## src/rtl/d_pipe_pkg.sv

```systemverilog
// Shared defaults and helpers for the d_pipe register pipeline.
package d_pipe_pkg;

  localparam int DEFAULT_WIDTH = 8;
  localparam int DEFAULT_DEPTH = 3;

  // Occupancy must be able to represent 0..depth inclusive.
  function automatic int cnt_width(input int depth);
    return $clog2(depth + 1);
  endfunction

endpackage

```

## src/rtl/d_pipe_stage.sv

```systemverilog
// One valid/ready register stage: holds its slot while stalled, otherwise loads
// from upstream and clears when an empty slot arrives.
module d_pipe_stage
  import d_pipe_pkg::*;
#(
  parameter int WIDTH = DEFAULT_WIDTH
) (
  input  logic             clk,
  input  logic             reset_n,
  input  logic             flush,
  input  logic             up_valid,
  input  logic [WIDTH-1:0] up_data,
  input  logic             dn_ready,
  output logic             valid,
  output logic [WIDTH-1:0] data,
  output logic             ready
);

  // An empty stage always accepts, which is what squeezes bubbles out.
  assign ready = ~valid | dn_ready;

  always_ff @(posedge clk or negedge reset_n) begin
    if (!reset_n) begin
      valid <= 1'b0;
      data  <= '0;
    end else if (flush) begin
      valid <= 1'b0;
    end else if (ready) begin
      valid <= up_valid;
      if (up_valid) begin
        data <= up_data;
      end
    end
  end

endmodule

```

## src/rtl/d_pipe_asyn_rstn.sv

```systemverilog
// DEPTH-stage valid/ready D-register pipeline with bubble collapse, flush and
// a registered occupancy count.
module d_pipe_asyn_rstn
  import d_pipe_pkg::*;
#(
  parameter int WIDTH = DEFAULT_WIDTH,
  parameter int DEPTH = DEFAULT_DEPTH,
  parameter int CNT_W = cnt_width(DEPTH)
) (
  input  logic             clk,
  input  logic             reset_n,
  input  logic             flush,
  input  logic             in_valid,
  output logic             in_ready,
  input  logic [WIDTH-1:0] in_data,
  output logic             out_valid,
  input  logic             out_ready,
  output logic [WIDTH-1:0] out_data,
  output logic [CNT_W-1:0] occupancy
);

  logic accept;
  logic emit;

  // Each block owns its own wires so the backward ready chain stays per-stage.
  for (genvar i = 0; i < DEPTH; i++) begin : g_stage
    logic             valid;
    logic             ready;
    logic [WIDTH-1:0] data;
    logic             up_valid;
    logic [WIDTH-1:0] up_data;
    logic             dn_ready;

    if (i == 0) begin : g_head
      assign up_valid = in_valid;
      assign up_data  = in_data;
    end else begin : g_body
      assign up_valid = g_stage[i-1].valid;
      assign up_data  = g_stage[i-1].data;
    end

    if (i == DEPTH - 1) begin : g_tail
      assign dn_ready = out_ready;
    end else begin : g_link
      assign dn_ready = g_stage[i+1].ready;
    end

    d_pipe_stage #(
      .WIDTH(WIDTH)
    ) u_stage (
      .clk     (clk),
      .reset_n (reset_n),
      .flush   (flush),
      .up_valid(up_valid),
      .up_data (up_data),
      .dn_ready(dn_ready),
      .valid   (valid),
      .data    (data),
      .ready   (ready)
    );
  end

  assign in_ready  = g_stage[0].ready & ~flush & reset_n;
  assign out_valid = g_stage[DEPTH-1].valid;
  assign out_data  = g_stage[DEPTH-1].data;

  assign accept = in_valid & in_ready;
  assign emit   = out_valid & out_ready;

  always_ff @(posedge clk or negedge reset_n) begin
    if (!reset_n) begin
      occupancy <= '0;
    end else if (flush) begin
      occupancy <= '0;
    end else begin
      occupancy <= occupancy + CNT_W'(accept) - CNT_W'(emit);
    end
  end

endmodule

```

## config.mk

```make
export PLATFORM = ihp-sg13g2
export DESIGN_NAME = d_pipe_asyn_rstn
export DESIGN_NICKNAME = d
export VERILOG_FILES = /design/src/rtl/d_pipe_pkg.sv /design/src/rtl/d_pipe_stage.sv /design/src/rtl/d_pipe_asyn_rstn.sv
export SDC_FILE = /design/constraint.sdc
export NUM_CORES = 1
export LEC_CHECK = 0
export BUFFER_PORTS_ARGS = -buffer_cell sg13g2_buf_1
export CAP_MARGIN = 20
export CORE_MARGIN = 20
export CORE_UTILIZATION = 58
export DETAILED_ROUTE_END_ITERATION = 7
export PLACE_DENSITY_LB_ADDON = 0.08
export SYNTH_ARGS = -nofsm -noshare
export SYNTH_HDL_FRONTEND = slang
export SYNTH_SLANG_ARGS = --single-unit
```

## constraint.sdc

```tcl
create_clock -name clk -period 2.67 [get_ports clk]
set_input_delay 0.534 -clock clk [delete_from_list [all_inputs] [get_ports clk]]
set_output_delay 0.534 -clock clk [all_outputs]
set_load 0.02 [all_outputs]
```

==> flow_summary.json, run 1 <==
{
  "fmax_mhz": 628,
  "gr-total-overflow": 0,
  "fin_area_um2": 2480,
  "hold_viol": 0,
  "cp.arrival_ps": 1060,
  "layout_min_cycle_time_ps": 1590,
  "clk_pin_slew_ps": 50,
  "layout-area-overhead-vs-synth_pct": 11.1,
  "die_w_um": 102,
  "fin_skew_ps": 5.60,
  "first_pass_iters": 4,
  "ir_drop_mv": 2.65,
  "worst_pin_slew_ps": 483,
  "dieArea_um2": 10400,
  "placed_cells": 115,
  "die_y_um": 102,
  "htree_levels": 3,
  "wl_metal2_mm": 1.69,
  "dr_wl_metal4_um": 3,
  "antenna_found_initial": 0,
  "cts.path.max_buffers": 2,
  "synth_top_area_frac": 0.637,
  "syn_area_um2": 2230,
  "wl_mm": 3.13,
  "drive_gt1_frac": 0.0866,
  "grt_max_degree": 9,
  "crit_required_ps": 2140,
  "grt_usage": 0.0455,
  "wl_metal3_mm": 1.44,
  "clock_latency_ps": 220,
  "cts_sinks": 29,
  "numCtsBuffers": 9,
  "first_iter_violations": 28,
  "maxSlewHeadroom": 0.807,
  "yosysSeqAreaShare": 0.637,
  "placed_area_um2": 2380,
  "power_density_nw_per_um2": 430,
  "fin_setup_tns_ps": 0,
  "p_leak_nw": 75.0,
  "syn_nets": 102,
  "num-fill-cells": 162,
  "postRouteAntennaNets": 0,
  "worstSetupPathType": "primary input to output pin",
  "max-cap-violations": 0,
  "cts_tree": "done",
  "grt_pass1_wl_mm": 4.96,
  "dr.max_layer_used": "Metal4",
  "via_count": 723,
  "drv_fanout": 0,
  "final_core_util": 0.711,
  "post_drt_wl_per_cell_um": 24.6,
  "dp_hpwl_mm": 2.38,
  "rsz0062_at_grt": "no",
  "synth_seq_cells": 29,
  "cts-root-buf": "buf_2",
  "syn_inst": 89,
  "multi_input_area_um2": 726,
  "core_um2": 3480,
  "tap_cells": 0,
  "ctsHoldBuffers": 0,
  "start_util": 0.640,
  "finalNetCount": 139,
  "start_kind": "primary input",
  "stdcell_count": 127,
  "io_buffer_count": 24,
  "avgSynthCellArea_um2": 25.1,
  "hold_path.class": "register to register",
  "dp_slack_ps": 1070,
  "gp_congestion": 0.515,
  "status": "finished, final reports clean",
  "post-route-period-util": 0.596,
  "register_area_um2": 1420,
  "crit_path_end_kind": "output pin",
  "finalWorstSetupSlack_ps": 1080,
  "grt_pass1_vias": 809,
  "synth.largest_area_cell": "dfrbpq_1",
  "num_rows": 15,
  "yosysWarnings": 1,
  "cts_setup_buffers": 0,
  "synth.area.top_cells": "dfrbpq_1 (64%), mux2_1 (20%), buf_8 (2.1%)",
  "setup_viol": 0,
  "final_max_slew_viol_count": 0,
  "routed_via_density": 5.69,
  "synth_cell_types": 18,
  "drc": 0,
  "ioPinCount": 25,
  "antenna_cells": 0,
  "ctsResizeCount": 0,
  "cp_max_fo": 7
}
==> critical path: stages <==
cell	delay, ps
buf_1	90
buf_1	140
nand2b_1	100
a21oi_1	60
buf_1	130
==> metrics by stage <==
step	total power [W]	hold WS (ps)
3_5_place_dp	0.000915	295
3_3_place_gp	0.000911	286
5_1_grt	0.00111	331
2_1_floorplan	0.000859	275
4_1_cts	0.00108	314
6_report	0.00107	317
==> cells in the mapped netlist <==
cell and count:
nor2_1 3, nor2b_2 1, o21ai_1 1, nand2_1 5, mux2_1 24, xnor2_1 2, a21oi_1 5, a21o_1 1
buf_8 2, or3_1 1, buf_4 1, nand3b_1 3, dfrbpq_1 29, inv_1 4, and2_1 2, nor3_2 1
nand2b_1 3, nor4_1 1
==> placed cells by master, fill, tap and decap left out <==
cell and instances:
dfrbpq_1 29, buf_1 29, mux2_1 24, buf_2 9, inv_1 7, a21oi_1 5
nand2_1 5, nand2b_1 3, nor2_1 3, nand3b_1 3, and2_1 2, xnor2_1 2
nor2b_2 1, nor4_1 1, o21ai_1 1, or3_1 1, a21o_1 1, nor3_2 1
==> metal layers <==
layer / global-route usage / up-vias
Metal1: - / 402
Metal5: 0 / -
Metal2: 0.111 / 317
Metal4: 0 / 0
Metal3: 0.0754 / 4
==> worst paths after layout <==
| path | to | slack, ps | depth (start not counted) | startpoint |
|---|---|---|---|---|
| max reg2reg | g_stage[0].u_stage.data[7]$_DFFE_PN0P_ | 1520 | 4 | g_stage[2].u_stage.valid$_DFFE_PN0P_ |
| min reg2reg | g_stage[1].u_stage.valid$_DFFE_PN0P_ | 320 | 2 | g_stage[0].u_stage.valid$_DFFE_PN0P_ |
| min in group asynchronous | g_stage[2].u_stage.valid$_DFFE_PN0P_ | 740 | 2 | reset_n |
| max in group asynchronous | g_stage[0].u_stage.data[0]$_DFFE_PN0P_ | 1640 | 3 | reset_n |
| max | in_ready | 1080 | 5 | flush |
| min | g_stage[1].u_stage.valid$_DFFE_PN0P_ | 320 | 2 | g_stage[0].u_stage.valid$_DFFE_PN0P_ |
==> power by group <==
group	total (W)	internal, W	switching, W
Combinational	0.000147	0.0000759	0.0000711
Sequential	0.000754	0.000722	0.0000322
Clock	0.000164	0.0000693	0.0000947
==> flip-flops by register name (all words and copies together) (netlist names) <==
register and cells:
occupancy 2, g_stage.u_stage.valid 3, g_stage.u_stage.data 24
==> final cells by class <==
cell class                      count  share of cell area
Sequential cell                    29               0.574
Multi-Input combinational cell     53               0.293
Timing Repair Buffer               29              0.0850
Clock buffer                        9              0.0330
Inverter                            4             0.00879
Clock inverter                      3             0.00659
==> logic make-up (layout without fill, tap and decap cells) <==
logic type / after synthesis / after routing / synth area share
mux: 24 / 24 / 0.195
compound gates: 7 / 7 / 0.0301
simple gates: 20 / 20 / 0.0871
buf+inv: 7 / 45 / 0.0374
xor+xnor: 2 / 2 / 0.0130
flops: 29 / 29 / 0.637
Power figures use the tool's default switching activity.
==> inputs of run 2 (changes only) <==
CORE_UTILIZATION = 54   (was 58)
clock period = 1.5 ns   (was 2.67 ns; I/O delays follow)
==> flow_summary.json, run 2 (same netlist as run 1, synthesis figures left out) <==
{
  "status": "finished, final reports clean",
  "largest_register_ffs": 24,
  "routed_via_density": 5.81,
  "rsz0062_at_grt": "no",
  "num-fill-cells": 186,
  "cts_sinks": 29,
  "largest-register": "g_stage.u_stage.data",
  "wl_mm": 3.24,
  "max-cap-violations": 0,
  "rrSetupSlack_ps": 340,
  "dp_slack_ps": 185,
  "grt_max_degree": 9,
  "first_iter_violations": 39,
  "drv_fanout": 0,
  "p_leak_nw": 98.6,
  "drive_gt1_frac": 0.0853,
  "start_kind": "register",
  "die_w_um": 104,
  "antenna_cells": 0,
  "maxSlewHeadroom": 0.812,
  "crit_required_ps": 1600,
  "layout_min_cycle_time_ps": 1160,
  "largest_registers": "g_stage.u_stage.data (24), g_stage.u_stage.valid (3), occupancy (2)",
  "dieArea_um2": 10900,
  "setup_viol": 0,
  "layout-area-overhead-vs-synth_pct": 11.7,
  "critPathTopFamily": "simple AND/OR/NAND/NOR gates",
  "finalWorstSetupSlack_ps": 342,
  "worstSetupPathType": "register to register",
  "cp.arrival_ps": 1260,
  "crit_path_end_kind": "register",
  "first_pass_iters": 3,
  "ioPinCount": 25,
  "ir_drop_mv": 5.10,
  "power_density_nw_per_um2": 764,
  "numCtsBuffers": 9,
  "worst_pin_slew_ps": 471,
  "finalNetCount": 141,
  "postRouteAntennaNets": 0,
  "die_y_um": 104,
  "gp_congestion": 0.489,
  "final_common_cell": "buf_1",
  "antenna_found_initial": 0,
  "drc": 0,
  "start_util": 0.578,
  "fin_setup_tns_ps": 0,
  "via_count": 750,
  "cts_setup_buffers": 0,
  "grt_usage": 0.0452,
  "grt_pass1_wl_mm": 5.03,
  "final_core_util": 0.645,
  "post-route-period-util": 0.772,
  "hold_path.class": "primary input to register",
  "htree_levels": 3,
  "clk_pin_slew_ps": 50,
  "tap_cells": 0,
  "hold_viol": 0,
  "critPathBufInv": 0,
  "final_max_slew_viol_count": 0,
  "crit_chain": "nor2b_2 -> nand2_1 -> nand3b_1 -> mux2_1",
  "placed_cells": 117,
  "final_cell_mix": "buf_1 (31), dfrbpq_1 (29), mux2_1 (24)",
  "dp_hpwl_mm": 2.48,
  "ctsResizeCount": 0,
  "placed_area_um2": 2390,
  "cts-root-buf": "buf_2",
  "fin_area_um2": 2490,
  "num_rows": 16,
  "fmax_mhz": 864,
  "stdcell_count": 129,
  "cts.path.max_buffers": 2,
  "fin_skew_ps": 8.73,
  "cpPeakStageDelay_ps": 400,
  "cp_slowest_cell": "nand3b_1",
  "cp_max_fo": 8,
  "ctsHoldBuffers": 0,
  "clock_latency_ps": 220,
  "post_drt_wl_per_cell_um": 25.1,
  "core_um2": 3860,
  "gr-total-overflow": 0,
  "io_buffer_count": 24,
  "cts_tree": "done",
  "grt_pass1_vias": 810
}
run 2: cell count changes in the layout (fill, tap and decap cells not counted):
cell	previous run	this run
buf_1	29	31
run 2: area by class of cell:
cell class | count | area [um2] | area share
sequential | 29 | 1420 | 0.570
clock inverter | 3 | 16.3 | 0.00655
timing repair buffer | 31 | 225 | 0.0903
multi-input combinational | 53 | 726 | 0.291
inverter | 4 | 21.8 | 0.00874
clock buffer | 9 | 81.6 | 0.0328
run 2: routing by layer:
metal | vias to the layer above | wire, um | global-route usage
Metal5 | - | 0 | 0
Metal4 | 0 | 13 | 0
Metal3 | 2 | 1450 | 0.0727
Metal2 | 341 | 1770 | 0.114
Metal1 | 407 | - | -
run 2: worst paths after layout:
check,start,endpoint,cells after the start
setup / recovery,g_stage[2].u_stage.valid$_DFFE_PN0P_,g_stage[1].u_stage.data[3]$_DFFE_PN0P_,4
hold / removal,in_data[6],g_stage[0].u_stage.data[6]$_DFFE_PN0P_,2
setup reg to reg,g_stage[2].u_stage.valid$_DFFE_PN0P_,g_stage[1].u_stage.data[3]$_DFFE_PN0P_,4
hold reg to reg,g_stage[0].u_stage.valid$_DFFE_PN0P_,g_stage[1].u_stage.valid$_DFFE_PN0P_,2
max in group asynchronous,reset_n,g_stage[1].u_stage.data[2]$_DFFE_PN0P_,3
min in group asynchronous,reset_n,g_stage[0].u_stage.data[3]$_DFFE_PN0P_,2
run 2: stage by stage:
step	hold WS [ps]	total power, W
after CTS	251	0.00192
after global routing	232	0.00198
after detailed placement	308	0.00163
after global placement	285	0.00162
after floorplan	275	0.00153
final	265	0.00190
run 2: report_power, final:
group / internal, W / switching [W]
registers: 0.00129 / 0.0000578
clock network: 0.000123 / 0.000173
logic: 0.000136 / 0.000128
==> inputs of run 3 (changes only) <==
ABC_AREA = 1   (was default)
CORE_UTILIZATION = 53   (was 54)
clock period = 1.1 ns   (was 1.5 ns; I/O delays follow)
==> flow_summary.json, run 3 <==
{
  "status": "complete, but fails checks",
  "violations": "negative setup slack",
  "hp-start": "in_data[7]",
  "via_count": 885,
  "max-cap-violations": 0,
  "drive_gt1_frac": 0.135,
  "drv_fanout": 0,
  "cts_tree": "done",
  "cp_max_fo": 3,
  "stdcell_count": 155,
  "layout_min_cycle_time_ps": 1120,
  "final_common_cell": "buf_1",
  "io_buffer_count": 24,
  "postRouteAntennaNets": 0,
  "synth_cell_types": 17,
  "clk_pin_slew_ps": 50,
  "cts_sinks": 29,
  "gr-total-overflow": 0,
  "synth_flop_cell": "dfrbpq_1",
  "fin_area_um2": 2590,
  "first_pass_iters": 4,
  "antenna_found_initial": 0,
  "cts-root-buf": "buf_2",
  "yosysWarnings": 1,
  "maxSlewHeadroom": 0.914,
  "largest-register": "g_stage.u_stage.data",
  "hold_path.class": "primary input to register",
  "whs_ps": 169,
  "finalNetCount": 167,
  "numCtsBuffers": 9,
  "dieArea_um2": 10900,
  "htree_levels": 3,
  "gp_congestion": 0.511,
  "cpPeakStageDelay_ps": 200,
  "hold_path_depth": 3,
  "start_kind": "register",
  "routed_via_density": 5.71,
  "p_leak_nw": 94.2,
  "post-route-period-util": 1.02,
  "worstSetupPathType": "register to output pin",
  "largest_register_ffs": 24,
  "die_w_um": 104,
  "core_um2": 3860,
  "ctsHoldBuffers": 0,
  "fin_setup_tns_ps": -23.3,
  "drc": 0,
  "synth_seq_cells": 29,
  "grt_pass1_vias": 907,
  "avgSynthCellArea_um2": 20.3,
  "grt_pass1_wl_mm": 5.57,
  "rsz0062_at_grt": "yes",
  "hold_viol": 0,
  "first_iter_violations": 54,
  "cp_slowest_cell": "dfrbpq_2",
  "clock_latency_ps": 220,
  "synth_top_cells_by_count": "dfrbpq_1 (29), nand2_1 (15), mux2_1 (14), inv_1 (12)",
  "critPathTopFamily": "simple AND/OR/NAND/NOR gates",
  "placed_cells": 139,
  "post_drt_wl_per_cell_um": 22.3,
  "whs_endpoint": "g_stage[0].u_stage.data[7]$_DFFE_PN0P_",
  "worst_pin_slew_ps": 215,
  "setup_viol": 1,
  "antenna_cells": 0,
  "syn_nets": 121,
  "crit_path_end_kind": "output pin",
  "grt_max_degree": 9,
  "final_max_slew_viol_count": 0,
  "die_y_um": 104,
  "synth_most_common_cell": "dfrbpq_1",
  "yosysSeqAreaShare": 0.648,
  "rrSetupSlack_ps": 80,
  "crit_chain": "inv_4 -> nor2_2 -> nand3_1 -> buf_2 -> and3_1 -> buf_8",
  "final_cell_mix": "buf_1 (34), dfrbpq_1 (28), inv_1 (15)",
  "num-fill-cells": 186,
  "rr_worst_depth": 9,
  "finalWorstSetupSlack_ps": -23.3,
  "r2r_end": "g_stage[0].u_stage.data[6]$_DFFE_PN0P_",
  "ir_drop_mv": 3.07,
  "critPathBufInv": 3,
  "power_density_nw_per_um2": 960,
  "num_rows": 16,
  "placed_area_um2": 2430,
  "tap_cells": 0,
  "synth.area.top_cells": "dfrbpq_1 (65%), mux2_1 (12%), nand2_1 (5.0%)",
  "largest_registers": "g_stage.u_stage.data (24), g_stage.u_stage.valid (3), occupancy (2)",
  "start_util": 0.568,
  "layout-area-overhead-vs-synth_pct": 18.1,
  "fin_skew_ps": 4.61,
  "fmax_mhz": 890,
  "synth_top_area_frac": 0.648,
  "wl_mm": 3.46,
  "r2r_start": "g_stage[2].u_stage.valid$_DFFE_PN0P_",
  "ioPinCount": 25,
  "grt_usage": 0.0491,
  "cp.arrival_ps": 900,
  "dp_hpwl_mm": 2.55,
  "syn_area_um2": 2190,
  "crit_required_ps": 880,
  "cts.path.max_buffers": 2,
  "syn_inst": 108,
  "synth.largest_area_cell": "dfrbpq_1"
}
[run 3: repair_timing]
item,CTS,global route
hold endpoints to repair,0,0
setup buffers,4,0
pin swaps,1,2
setup endpoints to repair,1,12
cloned,0,0
gates resized for setup,2,4
[run 3: cells by family (layout without fill, tap and decap cells)]
group                  Yosys count  after routing  synth area share
AOI/OAI and AO/OA               13             13            0.0538
buffers and inverters           16             63            0.0463
muxes                           14             14             0.116
and+or+nand+nor                 36             36             0.136
DFF                             29             29             0.648
[run 3: worst max path at each step]
stage,endpoint,depth (start not counted),from
after floorplan,occupancy[1]$_DFF_PN0_,10,g_stage[2].u_stage.valid$_DFFE_PN0P_
after global placement,g_stage[1].u_stage.data[2]$_DFFE_PN0P_,8,out_ready
after detailed placement,g_stage[1].u_stage.data[2]$_DFFE_PN0P_,8,out_ready
after CTS,in_ready,6,g_stage[2].u_stage.valid$_DFFE_PN0P_
after global routing,in_ready,6,g_stage[2].u_stage.valid$_DFFE_PN0P_
final,in_ready,6,g_stage[2].u_stage.valid$_DFFE_PN0P_
[run 3: layout make-up]
cell class                      count  area [um2]  share of cell area
Clock buffer                        9        81.6              0.0315
Clock inverter                      3        16.3             0.00630
Inverter                           13        76.2              0.0294
Multi-Input combinational cell     63         682               0.263
Sequential cell                    29        1420               0.549
Timing Repair Buffer               38         312               0.120
[run 3: worst min-delay path, cell delays in order]
cell,delay [ps]
buf_1,50
nor2_1,60
a21oi_1,30
[run 3: power by group]
part	total (W)	internal (W)	switching (W)
sequential	0.00176	0.00170	0.0000639
combinational	0.000323	0.000150	0.000173
clock	0.000403	0.000168	0.000235
total	0.00249	0.00202	0.000471
[run 3: stage by stage]
| stage | setup slack, ps | utilization | total power, W |
|---|---|---|---|
| final | -23.3 | 0.671 | 0.00249 |
| after global placement | 46.9 | 0.630 | 0.00210 |
| after detailed placement | -18.2 | 0.630 | 0.00211 |
| after CTS | -4.23 | 0.664 | 0.00251 |
| after global routing | -105 | 0.671 | 0.00260 |
| after floorplan | 117 | - | 0.00197 |
[run 3: layer usage]
layer	part of all wire	routed length (um)	track usage
Metal2	0.52	1810	0.120
Metal4	0.021	71	0
Metal5	0	0	0
Metal3	0.46	1590	0.0817
